[config.mk]
export PLATFORM = asap7
export DESIGN_NAME = bcd_counter_n
export DESIGN_NICKNAME = d
export VERILOG_FILES = /design/src/rtl/bcd_pkg.sv /design/src/rtl/bcd_digit.sv /design/src/rtl/bcd_counter_n.sv
export SDC_FILE = /design/constraint.sdc
export NUM_CORES = 1
export LEC_CHECK = 0
export BUFFER_PORTS_ARGS = -buffer_cell BUFx2_ASAP7_75t_R
export CORE_MARGIN = 1.5
export CORE_UTILIZATION = 50
export CORNER = TC
export CTS_CLUSTER_SIZE = 16
export DETAILED_ROUTE_END_ITERATION = 8
export HOLD_SLACK_MARGIN = 15.0
export PLACE_DENSITY = 0.7
export SLEW_MARGIN = 15
export SYNTH_ARGS = -nofsm -noshare
export SYNTH_HDL_FRONTEND = slang
export SYNTH_SLANG_ARGS = --single-unit
[constraint.sdc]
# times in ps, capacitances in fF
create_clock -name clk -period 610 [get_ports clk]
set_clock_uncertainty 15 [all_clocks]
set_input_delay 122 -clock clk [delete_from_list [all_inputs] [get_ports clk]]
set_output_delay 122 -clock clk [all_outputs]
set_load 1 [all_outputs]
[src/rtl/bcd_pkg.sv]
// bcd_pkg
// Shared definitions for the BCD counter family: digit width, the two
// boundary digit codes, the per-digit command decode type and small
// helpers for validating and clamping a 4-bit digit.
package bcd_pkg;

    localparam int           BCD_W    = 4;
    localparam logic [3:0]   BCD_ZERO = 4'h0;
    localparam logic [3:0]   BCD_NINE = 4'h9;

    // Decoded per-digit action for one clock, already resolved by priority
    typedef enum logic [2:0] {
        CMD_HOLD,
        CMD_CLEAR,
        CMD_PRESET,
        CMD_LOAD,
        CMD_INC,
        CMD_DEC
    } bcd_cmd_e;

    // A 4-bit code is a legal decimal digit when it is 0..9
    function automatic logic bcd_valid(input logic [BCD_W-1:0] digit);
        return (digit <= BCD_NINE);
    endfunction

    // Returns min(digit, 9) so an illegal code is stored as the largest digit
    function automatic logic [BCD_W-1:0] bcd_clamp(input logic [BCD_W-1:0] digit);
        return bcd_valid(digit) ? digit : BCD_NINE;
    endfunction

endpackage

[src/rtl/bcd_digit.sv]
// bcd_digit
// One decimal digit register with clear/preset/load/step and wrap-around.
// Ports:
//   clk, rst        clock and asynchronous active-high reset (clears to 0)
//   inc, dec        step this digit up/down (never both high from the top)
//   set0, set9      synchronous clear to 0 / preset to 9
//   ld, ld_digit    synchronous load; codes above 9 are stored as 9
//   q               current digit
//   is9, is0        digit currently 9 / 0, feeds the carry/borrow chain
import bcd_pkg::*;

module bcd_digit (
    input  logic             clk,
    input  logic             rst,
    input  logic             inc,
    input  logic             dec,
    input  logic             set0,
    input  logic             set9,
    input  logic             ld,
    input  logic [BCD_W-1:0] ld_digit,
    output logic [BCD_W-1:0] q,
    output logic             is9,
    output logic             is0
);

    bcd_cmd_e cmd;

    // Resolve the command priority: clear, preset, load, then stepping
    always_comb begin
        cmd = CMD_HOLD;
        if (set0) begin
            cmd = CMD_CLEAR;
        end else if (set9) begin
            cmd = CMD_PRESET;
        end else if (ld) begin
            cmd = CMD_LOAD;
        end else if (inc) begin
            cmd = CMD_INC;
        end else if (dec) begin
            cmd = CMD_DEC;
        end
    end

    // Digit register; 9 wraps to 0 on a step up and 0 wraps to 9 on a step down
    always_ff @(posedge clk or posedge rst) begin
        if (rst) begin
            q <= BCD_ZERO;
        end else begin
            case (cmd)
                CMD_CLEAR:  q <= BCD_ZERO;
                CMD_PRESET: q <= BCD_NINE;
                CMD_LOAD:   q <= bcd_clamp(ld_digit);
                CMD_INC:    q <= (q == BCD_NINE) ? BCD_ZERO : q + 4'd1;
                CMD_DEC:    q <= (q == BCD_ZERO) ? BCD_NINE : q - 4'd1;
                default:    q <= q;
            endcase
        end
    end

    assign is9 = (q == BCD_NINE);
    assign is0 = (q == BCD_ZERO);

endmodule

[src/rtl/bcd_counter_n.sv]
// bcd_counter_n
// Parametrised multi-digit BCD up/down counter built from DIGITS cascaded
// bcd_digit instances with a one-cycle ripple carry/borrow chain.
// Ports:
//   clk, rst        clock and asynchronous active-high reset (value = 0)
//   up, down        count requests; both high or both low means hold
//   set0, set9      synchronous clear to all zeros / preset to all nines
//   load            synchronous load of load_value (digit 0 in bits [3:0])
//   value           registered BCD count
//   cout, bout      combinational carry/borrow out for cascading instances
//   load_err        one-cycle flag after a load that contained a digit > 9
// Build option:
//   BCD_COUNTER_N_SATURATE_EN  defined -> count saturates at all nines /
//                              all zeros instead of wrapping.
import bcd_pkg::*;

module bcd_counter_n #(
    parameter int DIGITS = 4
) (
    input  logic                  clk,
    input  logic                  rst,
    input  logic                  up,
    input  logic                  down,
    input  logic                  set0,
    input  logic                  set9,
    input  logic                  load,
    input  logic [BCD_W*DIGITS-1:0] load_value,
    output logic [BCD_W*DIGITS-1:0] value,
    output logic                  cout,
    output logic                  bout,
    output logic                  load_err
);

    logic [DIGITS-1:0] is9;
    logic [DIGITS-1:0] is0;
    logic [DIGITS-1:0] inc;
    logic [DIGITS-1:0] dec;
    logic [BCD_W-1:0]  digit_q [DIGITS];
    logic              all9;
    logic              all0;
    logic              up_req;
    logic              down_req;
    logic              step_up;
    logic              step_down;
    logic              load_bad;

    assign all9     = &is9;
    assign all0     = &is0;
    assign up_req   = up & ~down;
    assign down_req = down & ~up;

    // Carry/borrow are raised whenever the request meets the boundary,
    // even if a set/load wins this cycle, so a cascade stays consistent
    assign cout = up_req & all9;
    assign bout = down_req & all0;

`ifdef BCD_COUNTER_N_SATURATE_EN
    // Saturating build: a step that would wrap is simply not applied
    assign step_up   = up_req & ~all9;
    assign step_down = down_req & ~all0;
`else
    assign step_up   = up_req;
    assign step_down = down_req;
`endif

    // Ripple chain: digit i steps only when every lower digit sits at its
    // boundary (9 going up, 0 going down)
    always_comb begin
        inc    = '0;
        dec    = '0;
        inc[0] = step_up;
        dec[0] = step_down;
        for (int i = 1; i < DIGITS; i++) begin
            inc[i] = inc[i-1] & is9[i-1];
            dec[i] = dec[i-1] & is0[i-1];
        end
    end

    // Any out-of-range digit in the load word makes the load "bad"
    always_comb begin
        load_bad = 1'b0;
        for (int i = 0; i < DIGITS; i++) begin
            if (!bcd_valid(load_value[BCD_W*i +: BCD_W])) begin
                load_bad = 1'b1;
            end
        end
    end

    genvar g;
    generate
        for (g = 0; g < DIGITS; g++) begin : gen_digit
            bcd_digit u_digit (
                .clk      (clk),
                .rst      (rst),
                .inc      (inc[g]),
                .dec      (dec[g]),
                .set0     (set0),
                .set9     (set9),
                .ld       (load),
                .ld_digit (load_value[BCD_W*g +: BCD_W]),
                .q        (digit_q[g]),
                .is9      (is9[g]),
                .is0      (is0[g])
            );
        end
    endgenerate

    // Pack the digit registers into the output word, digit 0 lowest
    always_comb begin
        value = '0;
        for (int i = 0; i < DIGITS; i++) begin
            value[BCD_W*i +: BCD_W] = digit_q[i];
        end
    end

    // load_err reflects only the load that actually took effect; set0/set9
    // outrank load and therefore never flag an error
    always_ff @(posedge clk or posedge rst) begin
        if (rst) begin
            load_err <= 1'b0;
        end else begin
            load_err <= load & ~set0 & ~set9 & load_bad;
        end
    end

endmodule
[asap7_excerpts/config.mk]
# Some lines of asap7/config.mk
# A value set with ?= is a default, which the design's own settings replace.
export DONT_USE_CELLS          = *x1p*_ASAP7* *xp*_ASAP7*
export DONT_USE_CELLS          += SDF* ICG*
export PLACE_DENSITY ?= 0.60
export MIN_ROUTING_LAYER       ?= M2
export MIN_CLK_ROUTING_LAYER   ?= M4
export MAX_ROUTING_LAYER       ?= M7
[asap7_excerpts/tech.lef]
# Some lines of asap7/lef/asap7_tech_1x_201209.lef
LAYER M2
  TYPE ROUTING ;
  DIRECTION HORIZONTAL ;
  WIDTH 0.018 ;
  PITCH 0.045 0.036 ;
END M2
LAYER M3
  TYPE ROUTING ;
  DIRECTION VERTICAL ;
  PITCH 0.036 ;
  WIDTH 0.018 ;
END M3
LAYER M4
  TYPE ROUTING ;
  DIRECTION HORIZONTAL ;
  PITCH 0.048 ;
  WIDTH 0.024 ;
END M4
LAYER M5
  TYPE ROUTING ;
  DIRECTION VERTICAL ;
  PITCH 0.048 ;
  WIDTH 0.024 ;
END M5
LAYER M6
  TYPE ROUTING ;
  DIRECTION HORIZONTAL ;
  PITCH 0.064 ;
  WIDTH 0.032 ;
END M6
LAYER M7
  TYPE ROUTING ;
  DIRECTION VERTICAL ;
  PITCH 0.064 ;
  WIDTH 0.032 ;
  TYPE ROUTING ;
  DIRECTION VERTICAL ;
END M7
# Some lines of asap7/lef/asap7sc7p5t_28_R_1x_220121a.lef
SITE asap7sc7p5t
  CLASS CORE ;
  SIZE 0.054 BY 0.270 ;
END asap7sc7p5t
[asap7_excerpts/setRC.tcl]
# Some lines of asap7/setRC.tcl
# Resistance in kohm and capacitance in fF, per um of wire. Final timing uses extracted values instead.
set_layer_rc -layer M2 -resistance 4.62311E-02 -capacitance 1.84542E-01
set_layer_rc -layer M3 -resistance 3.63251E-02 -capacitance 1.53955E-01
set_layer_rc -layer M4 -resistance 2.03083E-02 -capacitance 1.89434E-01
set_layer_rc -layer M5 -resistance 1.93005E-02 -capacitance 1.71593E-01
set_layer_rc -layer M6 -resistance 1.18619E-02 -capacitance 1.76146E-01
set_layer_rc -layer M7 -resistance 1.25311E-02 -capacitance 1.47030E-01
set_wire_rc -signal -resistance 3.23151E-02 -capacitance 1.73323E-01
set_wire_rc -clock -resistance 5.13971E-02 -capacitance 1.44549E-01
[asap7_excerpts/cells.lib]
/* Excerpt of the cell library that the flow read, with its values unchanged. Cells: for some kinds
   of gate, the type with the most instances after synthesis of the first run. Some cells of the
   worst setup path after layout of the first run are included. Some of that path's arcs have their
   delay table, with only the index points near the path's slews and loads. Units and nominal
   conditions, the same in each file, are given once. Everything else is left out. */
/* asap7/lib/NLDM/asap7sc7p5t_AO_RVT_TT_nldm_211120.lib.gz */
library (asap7sc7p5t_AO_RVT_TT_nldm_211120) {
  delay_model : table_lookup;
  capacitive_load_unit (1,ff);
  leakage_power_unit : "1pW";
  time_unit : "1ps";
  voltage_unit : "1V";
  input_threshold_pct_fall : 50;
  input_threshold_pct_rise : 50;
  nom_temperature : 25;
  nom_voltage : 0.7;
  output_threshold_pct_fall : 50;
  output_threshold_pct_rise : 50;
  slew_lower_threshold_pct_fall : 10;
  slew_lower_threshold_pct_rise : 10;
  slew_upper_threshold_pct_fall : 90;
  slew_upper_threshold_pct_rise : 90;
  operating_conditions (PVT_0P7V_25C) {
    process : 1;
    temperature : 25;
    voltage : 0.7;
  }
  cell (AO21x1_ASAP7_75t_R) {
    area : 0.08748;
    leakage_power () {
      value : 121.333;
    }
    pin (Y) {
      direction : output;
      function : "(A1 * A2) + (B)";
      max_capacitance : 46.08;
    }
    pin (A1) {
      direction : input;
      capacitance : 0.556025;
    }
    pin (A2) {
      direction : input;
      capacitance : 0.57002;
    }
    pin (B) {
      direction : input;
      capacitance : 0.570737;
    }
  }
}
/* asap7/lib/NLDM/asap7sc7p5t_INVBUF_RVT_TT_nldm_220122.lib.gz */
library (asap7sc7p5t_INVBUF_RVT_TT_nldm_211120) {
  lu_table_template (delay_template_7x7_x1) {
    variable_1 : input_net_transition;
    variable_2 : total_output_net_capacitance;
  }
  cell (BUFx2_ASAP7_75t_R) {
    area : 0.0729;
    pin (Y) {
      direction : output;
      function : "A";
      max_capacitance : 92.16;
      timing () {
        related_pin : "A";
        timing_sense : positive_unate;
        timing_type : combinational;
        cell_rise (delay_template_7x7_x1) {
          index_1 ("5, 10, 20");
          index_2 ("1.44, 2.88");
          values ( \
            "17.1391, 20.4947", \
            "18.9382, 22.2233", \
            "22.2077, 25.515" \
          );
        }
        cell_fall (delay_template_7x7_x1) {
          index_1 ("5, 10");
          index_2 ("2.88, 5.76");
          values ( \
            "21.5177, 26.7805", \
            "23.2247, 28.4881" \
          );
        }
      }
    }
    pin (A) {
      direction : input;
      capacitance : 0.534279;
    }
  }
  cell (INVx1_ASAP7_75t_R) {
    area : 0.04374;
    leakage_power () {
      value : 51.1588;
    }
    pin (Y) {
      direction : output;
      function : "!A";
      max_capacitance : 46.08;
      timing () {
        related_pin : "A";
        timing_sense : negative_unate;
        timing_type : combinational;
        cell_rise (delay_template_7x7_x1) {
          index_1 ("10, 20");
          index_2 ("0.72, 1.44, 2.88, 5.76");
          values ( \
            "8.69936, 11.6159, 17.3129, 28.738", \
            "11.5932, 15.2686, 21.1646, 32.4575" \
          );
        }
      }
    }
    pin (A) {
      direction : input;
      capacitance : 0.619928;
    }
  }
}
/* asap7/lib/NLDM/asap7sc7p5t_OA_RVT_TT_nldm_211120.lib.gz */
library (asap7sc7p5t_OA_RVT_TT_nldm_211120) {
  cell (OA21x2_ASAP7_75t_R) {
    area : 0.10206;
    leakage_power () {
      value : 177.822;
    }
    pin (Y) {
      direction : output;
      function : "(A1 * B) + (A2 * B)";
      max_capacitance : 92.16;
    }
    pin (A1) {
      direction : input;
      capacitance : 0.554684;
    }
    pin (A2) {
      direction : input;
      capacitance : 0.584891;
    }
    pin (B) {
      direction : input;
      capacitance : 0.572654;
    }
  }
}
/* asap7/lib/NLDM/asap7sc7p5t_SIMPLE_RVT_TT_nldm_211120.lib.gz */
library (asap7sc7p5t_SIMPLE_RVT_TT_nldm_211120) {
  lu_table_template (delay_template_7x7_x1) {
    variable_1 : input_net_transition;
    variable_2 : total_output_net_capacitance;
  }
  cell (AND4x1_ASAP7_75t_R) {
    area : 0.10206;
    pin (Y) {
      direction : output;
      function : "(A * B * C * D)";
      max_capacitance : 46.08;
      timing () {
        related_pin : "B";
        timing_sense : positive_unate;
        timing_type : combinational;
        cell_rise (delay_template_7x7_x1) {
          index_1 ("10, 20, 40, 80");
          index_2 ("2.88, 5.76, 11.52, 23.04");
          values ( \
            "40.2012, 52.5087, 75.6358, 121.175", \
            "42.3627, 54.6418, 77.7874, 123.332", \
            "46.6872, 59.0501, 82.215, 127.782", \
            "53.5603, 66.1227, 89.52, 135.085" \
          );
        }
      }
      timing () {
        related_pin : "D";
        timing_sense : positive_unate;
        timing_type : combinational;
        cell_rise (delay_template_7x7_x1) {
          index_1 ("10, 20, 40, 80");
          index_2 ("2.88, 5.76, 11.52");
          values ( \
            "41.6379, 53.9234, 77.0467", \
            "43.1849, 55.4628, 78.6047", \
            "45.865, 58.1706, 81.3226", \
            "50.0161, 62.5208, 85.8363" \
          );
        }
      }
    }
    pin (A) {
      direction : input;
      capacitance : 0.59462;
    }
    pin (B) {
      direction : input;
      capacitance : 0.552521;
    }
    pin (C) {
      direction : input;
      capacitance : 0.549304;
    }
    pin (D) {
      direction : input;
      capacitance : 0.567779;
    }
  }
  cell (AND5x1_ASAP7_75t_R) {
    area : 0.11664;
    pin (Y) {
      direction : output;
      function : "(A * B * C * D * E)";
      max_capacitance : 368.64;
      timing () {
        related_pin : "E";
        timing_sense : positive_unate;
        timing_type : combinational;
        cell_rise (delay_template_7x7_x1) {
          index_1 ("80, 160");
          index_2 ("5.76, 11.52");
          values ( \
            "69.8445, 93.4479", \
            "75.2529, 99.0913" \
          );
        }
      }
    }
    pin (A) {
      direction : input;
      capacitance : 0.515454;
    }
    pin (B) {
      direction : input;
      capacitance : 0.467662;
    }
    pin (C) {
      direction : input;
      capacitance : 0.466734;
    }
    pin (D) {
      direction : input;
      capacitance : 0.468173;
    }
    pin (E) {
      direction : input;
      capacitance : 0.505024;
    }
  }
}
== The excerpt's cells in the synthesized netlist of the first run ==
{| class="wikitable"
|+ Instances and area
! cell type !! number !! total area (um^2)
|-
| INVx1 || 26 || 1.137
|-
| OA21x2 || 22 || 2.245
|-
| AO21x1 || 22 || 1.925
|-
| AND4x1 || 10 || 1.021
|-
| BUFx2 || 7 || 0.510
|-
| AND5x1 || 2 || 0.233
|-
| other types (34) || 141 || 20.397
|-
| all cells || 230 || 27.469
|}

== Worst setup path after layout of the first run, arc by arc ==
Loads are pin plus wire capacitance. Wire resistance can move a delay away from a plain table lookup.

* Path type: input to output
* Arrival at the input port: 122.0 ps

{| class="wikitable"
|+ Arc by arc
! cell type !! pins !! transitions !! wire delay to the input (ps) !! input transition (ps) !! fanout !! load capacitance (fF) !! arc delay (ps)
|-
| BUFx2 || A to Y || fall to fall || 0.0 || 0.1 || 5 || 4.02 || 21.7
|-
| INVx1 || A to Y || fall to rise || 0.5 || 19.0 || 3 || 1.90 || 16.7
|-
| AND4x1 || D to Y || rise to rise || 0.1 || 21.4 || 4 || 3.06 || 44.0
|-
| AND4x1 || B to Y || rise to rise || 0.2 || 35.8 || 10 || 9.99 || 73.9
|-
| AND5x1 || E to Y || rise to rise || 2.6 || 99.0 || 1 || 0.58 || 49.8
|-
| BUFx2 || A to Y || rise to rise || 0.0 || 16.3 || 1 || 1.16 || 20.3
|}

* Data arrival time: 352.1 ps
* Required time: 473.0 ps
* Setup slack: 120.9 ps

==> run summary, run 1 <==
Starting DRT DRC Count - 74
Leak pwr - 24.6 nW
Avg Inst Size Synth - 0.119 um2
Post-route ant nets - 0
Worst hold path class - register to register
Setup_tns - 0 ps
Mapped Cells - 230
Routed WL - 629 um
# port buffers - 41
Wirelength per Cell - 1.89 um
Total CTS buffers - 3
Die W - 10.4 um
Global-route wire length before repair - 1010 um
DR WL M3 - 298 um
Io pins - 42
Final hold vios - 0
Cell variety after synth - 40
Top FF cell, synth - DFFASRHQNx1
Starting Density - 50.9%
Hold Path Origin - gen_digit[1].u_digit.q[3]$_DFFE_PP0P_
Outcome - finished clean
H-tree Lvls - 1
Vias post-DR - 2412
Fin. max-slew vios - 0
Crit Path Class - primary input to output pin
Clock root buffer - BUFx2
Core Area - 53.9 um2
Sequential-to-total area share from yosys stat - 23.5%
GR Layer Usage M3 - 13.6%
DR WL M4 - 58 um
Final HPWL DP - 501 um
Area of placed instances - 31.6 um2
Worst Setup End Kind - output pin
Achievable Freq - 2040 MHz
Combinational power share - 44.3%
Die Y - 10.4 um
# hold bufs at CTS - 0
Worst-Margin Slew - 154 ps
Most frequent cell after synthesis - INVx1
Ys Warns - 1
Largest net degree at the start of global routing - 18
Area Growth Syn to Fin - 16.1%
Seq pwr share - 34.2%
Unrepaired setup endpoints after global routing - no
Sw Pwr - 0.0000335 W
Gp weighted congestion - 0.556
Yosys reg bits - 17
WP data arrival - 352 ps
Clock buffer depth - 2
All-Layer GR Usage - 6.94%
Critical Path RT - 473 ps
# rows - 27
Switching share of power - 40.5%
Final worst path period share - 80.2%
Async SR Flop Fraction - 100%
WL M2 - 247 um
Cell area after layout - 31.9 um2
TritonCTS clock tree - built
Reg2reg start - gen_digit[2].u_digit.q[0]$_DFFE_PP0P_
Post-CTS Resized - 0
Crit Path Max Fanout - 10
Slew HR - 51.9%
GRT M4 Usage - 1.18%
Residual DRC - 0
Clock sinks - 17
Final setup viols - 0
Startpoint Class - primary input
First-pass DRT Iterations - 3
Pwr per Cell Area - 2590 mW/mm2
Global routing's busiest layer - M2
Internal power contribution - 0.0000492 W
Worst-Skew Late Latency - 46 ps
Max IR drop VDD - 752 uV
Fin crit period - 489 ps
M2 Use GR - 16.5%
Setup Fix Bufs, Post-CTS - 0
Remaining Overflow, GRT - 0
Full die area - 108 um2
Clock network fraction of total power - 21.5%
Synth top area cells - DFFASRHQNx1 23%, OA21x2 8.2%, AO21x1 7.0%
Crit. Startpoint - down
Post-synth top cells - 26 x INVx1, 22 x AO21x1, 22 x OA21x2
Via density - 7.24
Max-cap viol count - 0
Clk pin slew, worst setup/hold paths - 33 ps
Fraction of layout cells with a size suffix above 1 - 42.7%
Fin nets - 303
Netlist Area Pre-Place - 27.5 um2
Number of global-route vias before repair - 2148
Top cell type's share of synthesized area - 23.5%
Synth area leader - DFFASRHQNx1
Diode count - 0
sequential cells by signal, indices dropped and copies added (netlist names):
name	cells
gen_digit.u_digit.q	16
load_err	1
cells by family (layout without fill, tap and decap cells):
group                  count (synthesis)  in the layout  share of synthesized area, %
other                                  1             17                         0.159
flip-flops                            17             17                          23.5
AND/OR/NAND/NOR                       86             86                          30.4
buffers and inverters                 44             77                          9.66
AO/OA/AOI/OAI                         73             73                          31.1
XOR/XNOR                               9              9                          5.25
cells in the final DEF (no fill, tap or decap), types with 4 or more instances in the layout:
| cell type | Yosys | final |
|---|---|---|
| AND2x2 | 15 | 15 |
| AND3x1 | 15 | 15 |
| AND4x1 | 10 | 10 |
| AO21x1 | 22 | 22 |
| AO221x1 | 4 | 4 |
| AOI21x1 | 4 | 4 |
| BUFx2 | 7 | 45 |
| DFFASRHQNx1 | 17 | 17 |
| INVx1 | 26 | 26 |
| NAND2x1 | 6 | 6 |
| NOR2x1 | 11 | 11 |
| OA21x2 | 22 | 22 |
| OR2x2 | 6 | 6 |
| OR3x1 | 12 | 12 |
| OR4x1 | 5 | 5 |
| TIEHIx1 | 1 | 17 |
| XNOR2x2 | 6 | 6 |
through the flow:
| step | worst slack (ps) | util, % | hold slack [ps] | cells | total power, W |
|---|---|---|---|---|---|
| floorplan | 194 | - | 54.2 | 246 | 0.0000584 |
| global placement | 125 | 58.6 | 57.5 | 329 | 0.0000654 |
| detailed placement | 123 | 58.6 | 57.5 | 329 | 0.0000654 |
| CTS | 123 | 59.2 | 56.3 | 333 | 0.0000831 |
| global route | 113 | 59.2 | 59.2 | 333 | 0.0000860 |
| finish | 121 | 59.2 | 57.1 | 333 | 0.0000827 |
worst max-delay path, cell delays in order:
cell    delay [ps]
BUFx2           22
INVx1           17
AND4x1          44
AND4x1          74
AND5x1          50
BUFx2           20
final cells by class:
class / instances / area (um2)
sequential: 17 / 6.44
multi-input combinational: 168 / 18.3
timing repair buffer: 41 / 2.99
tie: 17 / 0.744
fill: 350 / 22.0
tap: 54 / 1.57
inverter: 32 / 1.53
clock buffer: 4 / 0.292
final timing paths:
kind | endpoint | slack (ps) | cells past startpoint
setup / recovery | cout | 121 | 6
hold / removal | gen_digit[1].u_digit.q[3]$_DFFE_PP0P_ | 57 | 1
setup reg to reg | gen_digit[3].u_digit.q[2]$_DFFE_PP0P_ | 252 | 6
hold reg to reg | gen_digit[1].u_digit.q[3]$_DFFE_PP0P_ | 57 | 1
max in group asynchronous | gen_digit[0].u_digit.q[3]$_DFFE_PP0P_ | 459 | 2
min in group asynchronous | gen_digit[1].u_digit.q[3]$_DFFE_PP0P_ | 94 | 2
metal layers:
metal	share of wire, %	vias to the layer above
M7	0	-
M6	0	0
M5	4.0	0
M4	9.2	28
M3	47	157
M2	39	1321
M1	-	906
power by group through the flow:
stage,Sequential [W],Combinational [W],Clock [W]
after floorplan,0.0000266,0.0000317,0
after global placement,0.0000290,0.0000364,0
after detailed placement,0.0000290,0.0000364,0
after CTS,0.0000282,0.0000366,0.0000183
after global routing,0.0000285,0.0000384,0.0000191
final,0.0000283,0.0000366,0.0000178
No activity file was read; power rests on OpenSTA's default activity.
==> run 2, diff against run 1 <==
Settings changed: ABC_AREA set to 1.
Clock period 610 ps to 490 ps, I/O delays scaled along.
==> run 2 against run 1 <==
First-iteration DRC count down 49%. Synthesized area increased by 1.8%. Routed wire length fell by 8.6%. Critical path type is now register to output pin. Core utilization up 1.8 points. Largest cell class unchanged. Sequential power grew 38%. Clock power grew 19%.
==> run summary, run 2 <==
Outcome - finished clean
GRT M4 Usage - 2.92% (+1.7 points)
Max IR drop VDD - 1030 uV (+36%)
Residual DRC - 0 (unchanged)
Worst hold path class - register to register
Wirelength per Cell - 1.59 um (-16%)
Routed WL - 575 um (-8.6%)
Avg Inst Size Synth - 0.112 um2 (-6.4%)
Post-synth top cells - 44 x INVx1, 41 x NOR2x1, 24 x NAND2x1
Slew HR - 53.1% (+1.1 points)
Worst-Margin Slew - 150 ps (-3.56 ps)
# port buffers - 41 (unchanged)
Slowest-stage cell, CP - DFFASRHQNx1
Unrepaired setup endpoints after global routing - no
Global-route wire length before repair - 971 um (-4.1%)
Die W - 10.5 um (+0.62%)
Synth top area cells - DFFASRHQNx1 23%, NOR2x1 13%, NAND2x1 7.5%
M2 Use GR - 15.3% (-1.2 points)
Top FF cell, synth - DFFASRHQNx1
Clock sinks - 17 (unchanged)
Startpoint Class - register
GR Layer Usage M3 - 12.7% (-0.88 points)
WP data arrival - 297 ps (-55 ps)
Leak pwr - 23.6 nW (-4.0%)
Starting Density - 51.4% (+0.52 points)
Gp weighted congestion - 0.520 (-6.5%)
Fin crit period - 410 ps
Number of global-route vias before repair - 2139 (-0.42%)
Worst-Skew Late Latency - 45 ps (about the same)
Reg with most FFs - gen_digit.u_digit.q
Biggest regs - gen_digit.u_digit.q x16, load_err x1
Crit Path Max Fanout - 7 (-3)
Diode count - 0 (unchanged)
Clk pin slew, worst setup/hold paths - 29 ps (-4 ps)
Ys Warns - 1 (unchanged)
Commonest non-fill, non-tap cell in the layout - BUFx2
Synth area leader - DFFASRHQNx1
Core Area - 54.3 um2 (+0.73%)
First-pass DRT Iterations - 3 (unchanged)
Vias post-DR - 2200 (-8.8%)
Fin. max-slew vios - 0 (unchanged)
Final worst path period share - 83.7%
Setup_tns - 0 ps (unchanged)
Global routing's busiest layer - M2
Final hold vios - 0 (unchanged)
Max-cap viol count - 0 (unchanged)
Final HPWL DP - 492 um (-1.8%)
Most frequent cells in the layout - 45 x BUFx2, 44 x INVx1, 41 x NOR2x1, 24 x NAND2x1, 18 x AO21x1
Sequential-to-total area share from yosys stat - 23.1% (-0.40 points)
Area Growth Syn to Fin - 18.5%
All-Layer GR Usage - 6.62% (-0.31 points)
Remaining Overflow, GRT - 0 (unchanged)
Full die area - 110 um2 (+1.3%)
TritonCTS clock tree - built
Post-route ant nets - 0 (unchanged)
Most frequent cell after synthesis - INVx1
Final core occ - 61.0% (+1.8 points)
Max reg flops - 16 (unchanged)
# rows - 27 (unchanged)
Final setup viols - 0 (unchanged)
Post-CTS Resized - 0 (unchanged)
Starting DRT DRC Count - 38 (-49%)
Cell variety after synth - 29 (-28%)
Worst Setup End Kind - output pin
Largest net degree at the start of global routing - 18 (unchanged)
Top cell type's share of synthesized area - 23.1% (-0.40 points)
Clock root buffer - BUFx2
Setup Fix Bufs, Post-CTS - 0 (unchanged)
CP max stage delay - 93 ps (+19 ps)
Crit path cell chain - NAND2x2 > NOR2x2 > NAND2x2 > NOR3x1 > AND3x1 > BUFx2
Total CTS buffers - 3 (unchanged)
Achievable Freq - 2440 MHz
Mapped Cells - 250 (+8.7%)
Yosys reg bits - 17 (unchanged)
Via density - 6.08 (-16%)
# hold bufs at CTS - 0 (unchanged)
H-tree Lvls - 1 (unchanged)
Fin nets - 332 (+9.6%)
Async SR Flop Fraction - 100% (unchanged)
Clock buffer depth - 2 (unchanged)
Pwr per Cell Area - 3550 mW/mm2 (+37%)
Io pins - 42 (unchanged)
Fraction of layout cells with a size suffix above 1 - 26.9% (-16 points)
Crit-path most repeated cell - NAND2x2
Netlist Area Pre-Place - 28.0 um2 (+1.8%)
Die Y - 10.5 um (+0.62%)
Critical Path RT - 377 ps (-96 ps)
Crit Path Class - register to output pin
Fillers - 357 (+2.0%)
## run 2: final cells by class
cell class              instances  area [um2]  area share, %
well taps                      54        1.57           4.75
flip-flops and latches         17        6.44           19.5
multi-input cells             182        19.0           57.3
repair buffers                 41        2.99           9.02
clock buffers                   4       0.292          0.880
inverters                      47        2.10           6.34
tie cells                      17       0.744           2.24
## run 2: critical path: cells and delay by family (launching register included)
family,cells,cell delay [ps]
buffers and inverters,1,19
flip-flops,1,93
AND/OR/NAND/NOR,5,139
## run 2: power breakdown
part	internal, W	switching, W
registers	0.0000323	0.00000669
logic	0.0000241	0.0000334
clock network	0.00000834	0.0000128
## run 2: stage by stage
| stage | worst slack [ps] | total power (W) | instances | hold WS, ps | cell area [um2] |
|---|---|---|---|---|---|
| 2_1_floorplan | 168 | 0.0000862 | 266 | 53.4 | 28.6 |
| 3_3_place_gp | 118 | 0.0000971 | 358 | 56.4 | 32.8 |
| 3_5_place_dp | 115 | 0.0000976 | 358 | 57.1 | 32.8 |
| 4_1_cts | 77.9 | 0.000118 | 362 | 55.5 | 33.1 |
| 5_1_grt | 66.2 | 0.000123 | 362 | 58.4 | 33.1 |
| 6_report | 79.8 | 0.000118 | 362 | 55.2 | 33.1 |
## run 2: final timing paths
kind,startpoint,end,slack [ps],depth (start not counted)
min in group asynchronous,rst,gen_digit[3].u_digit.q[1]$_DFFE_PP0P_,69,2
worst min register to register,gen_digit[2].u_digit.q[0]$_DFFE_PP0P_,gen_digit[2].u_digit.q[0]$_DFFE_PP0P_,55,1
max in group asynchronous,rst,gen_digit[2].u_digit.q[3]$_DFFE_PP0P_,362,2
worst max-delay path,gen_digit[0].u_digit.q[0]$_DFFE_PP0P_,bout,80,6
worst max register to register,gen_digit[0].u_digit.q[0]$_DFFE_PP0P_,gen_digit[2].u_digit.q[3]$_DFFE_PP0P_,157,9
worst min-delay path,gen_digit[2].u_digit.q[0]$_DFFE_PP0P_,gen_digit[2].u_digit.q[0]$_DFFE_PP0P_,55,1
## run 2: metal layers
layer | vias to the layer above | wire [um]
M4 | 16 | 56
M5 | 0 | 12
M1 | 913 | -
M7 | - | 0
M2 | 1164 | 239
M3 | 107 | 267
M6 | 0 | 0
## run 2: logic make-up (layout without fill, tap and decap cells)
| logic type | after synthesis | after routing | synth area share [%] |
|---|---|---|---|
| compound gates | 61 | 61 | 24.0 |
| buf+inv | 50 | 92 | 8.87 |
| flops | 17 | 17 | 23.1 |
| simple gates | 114 | 114 | 39.9 |
| xor+xnor | 7 | 7 | 4.02 |
| other cells | 1 | 17 | 0.156 |
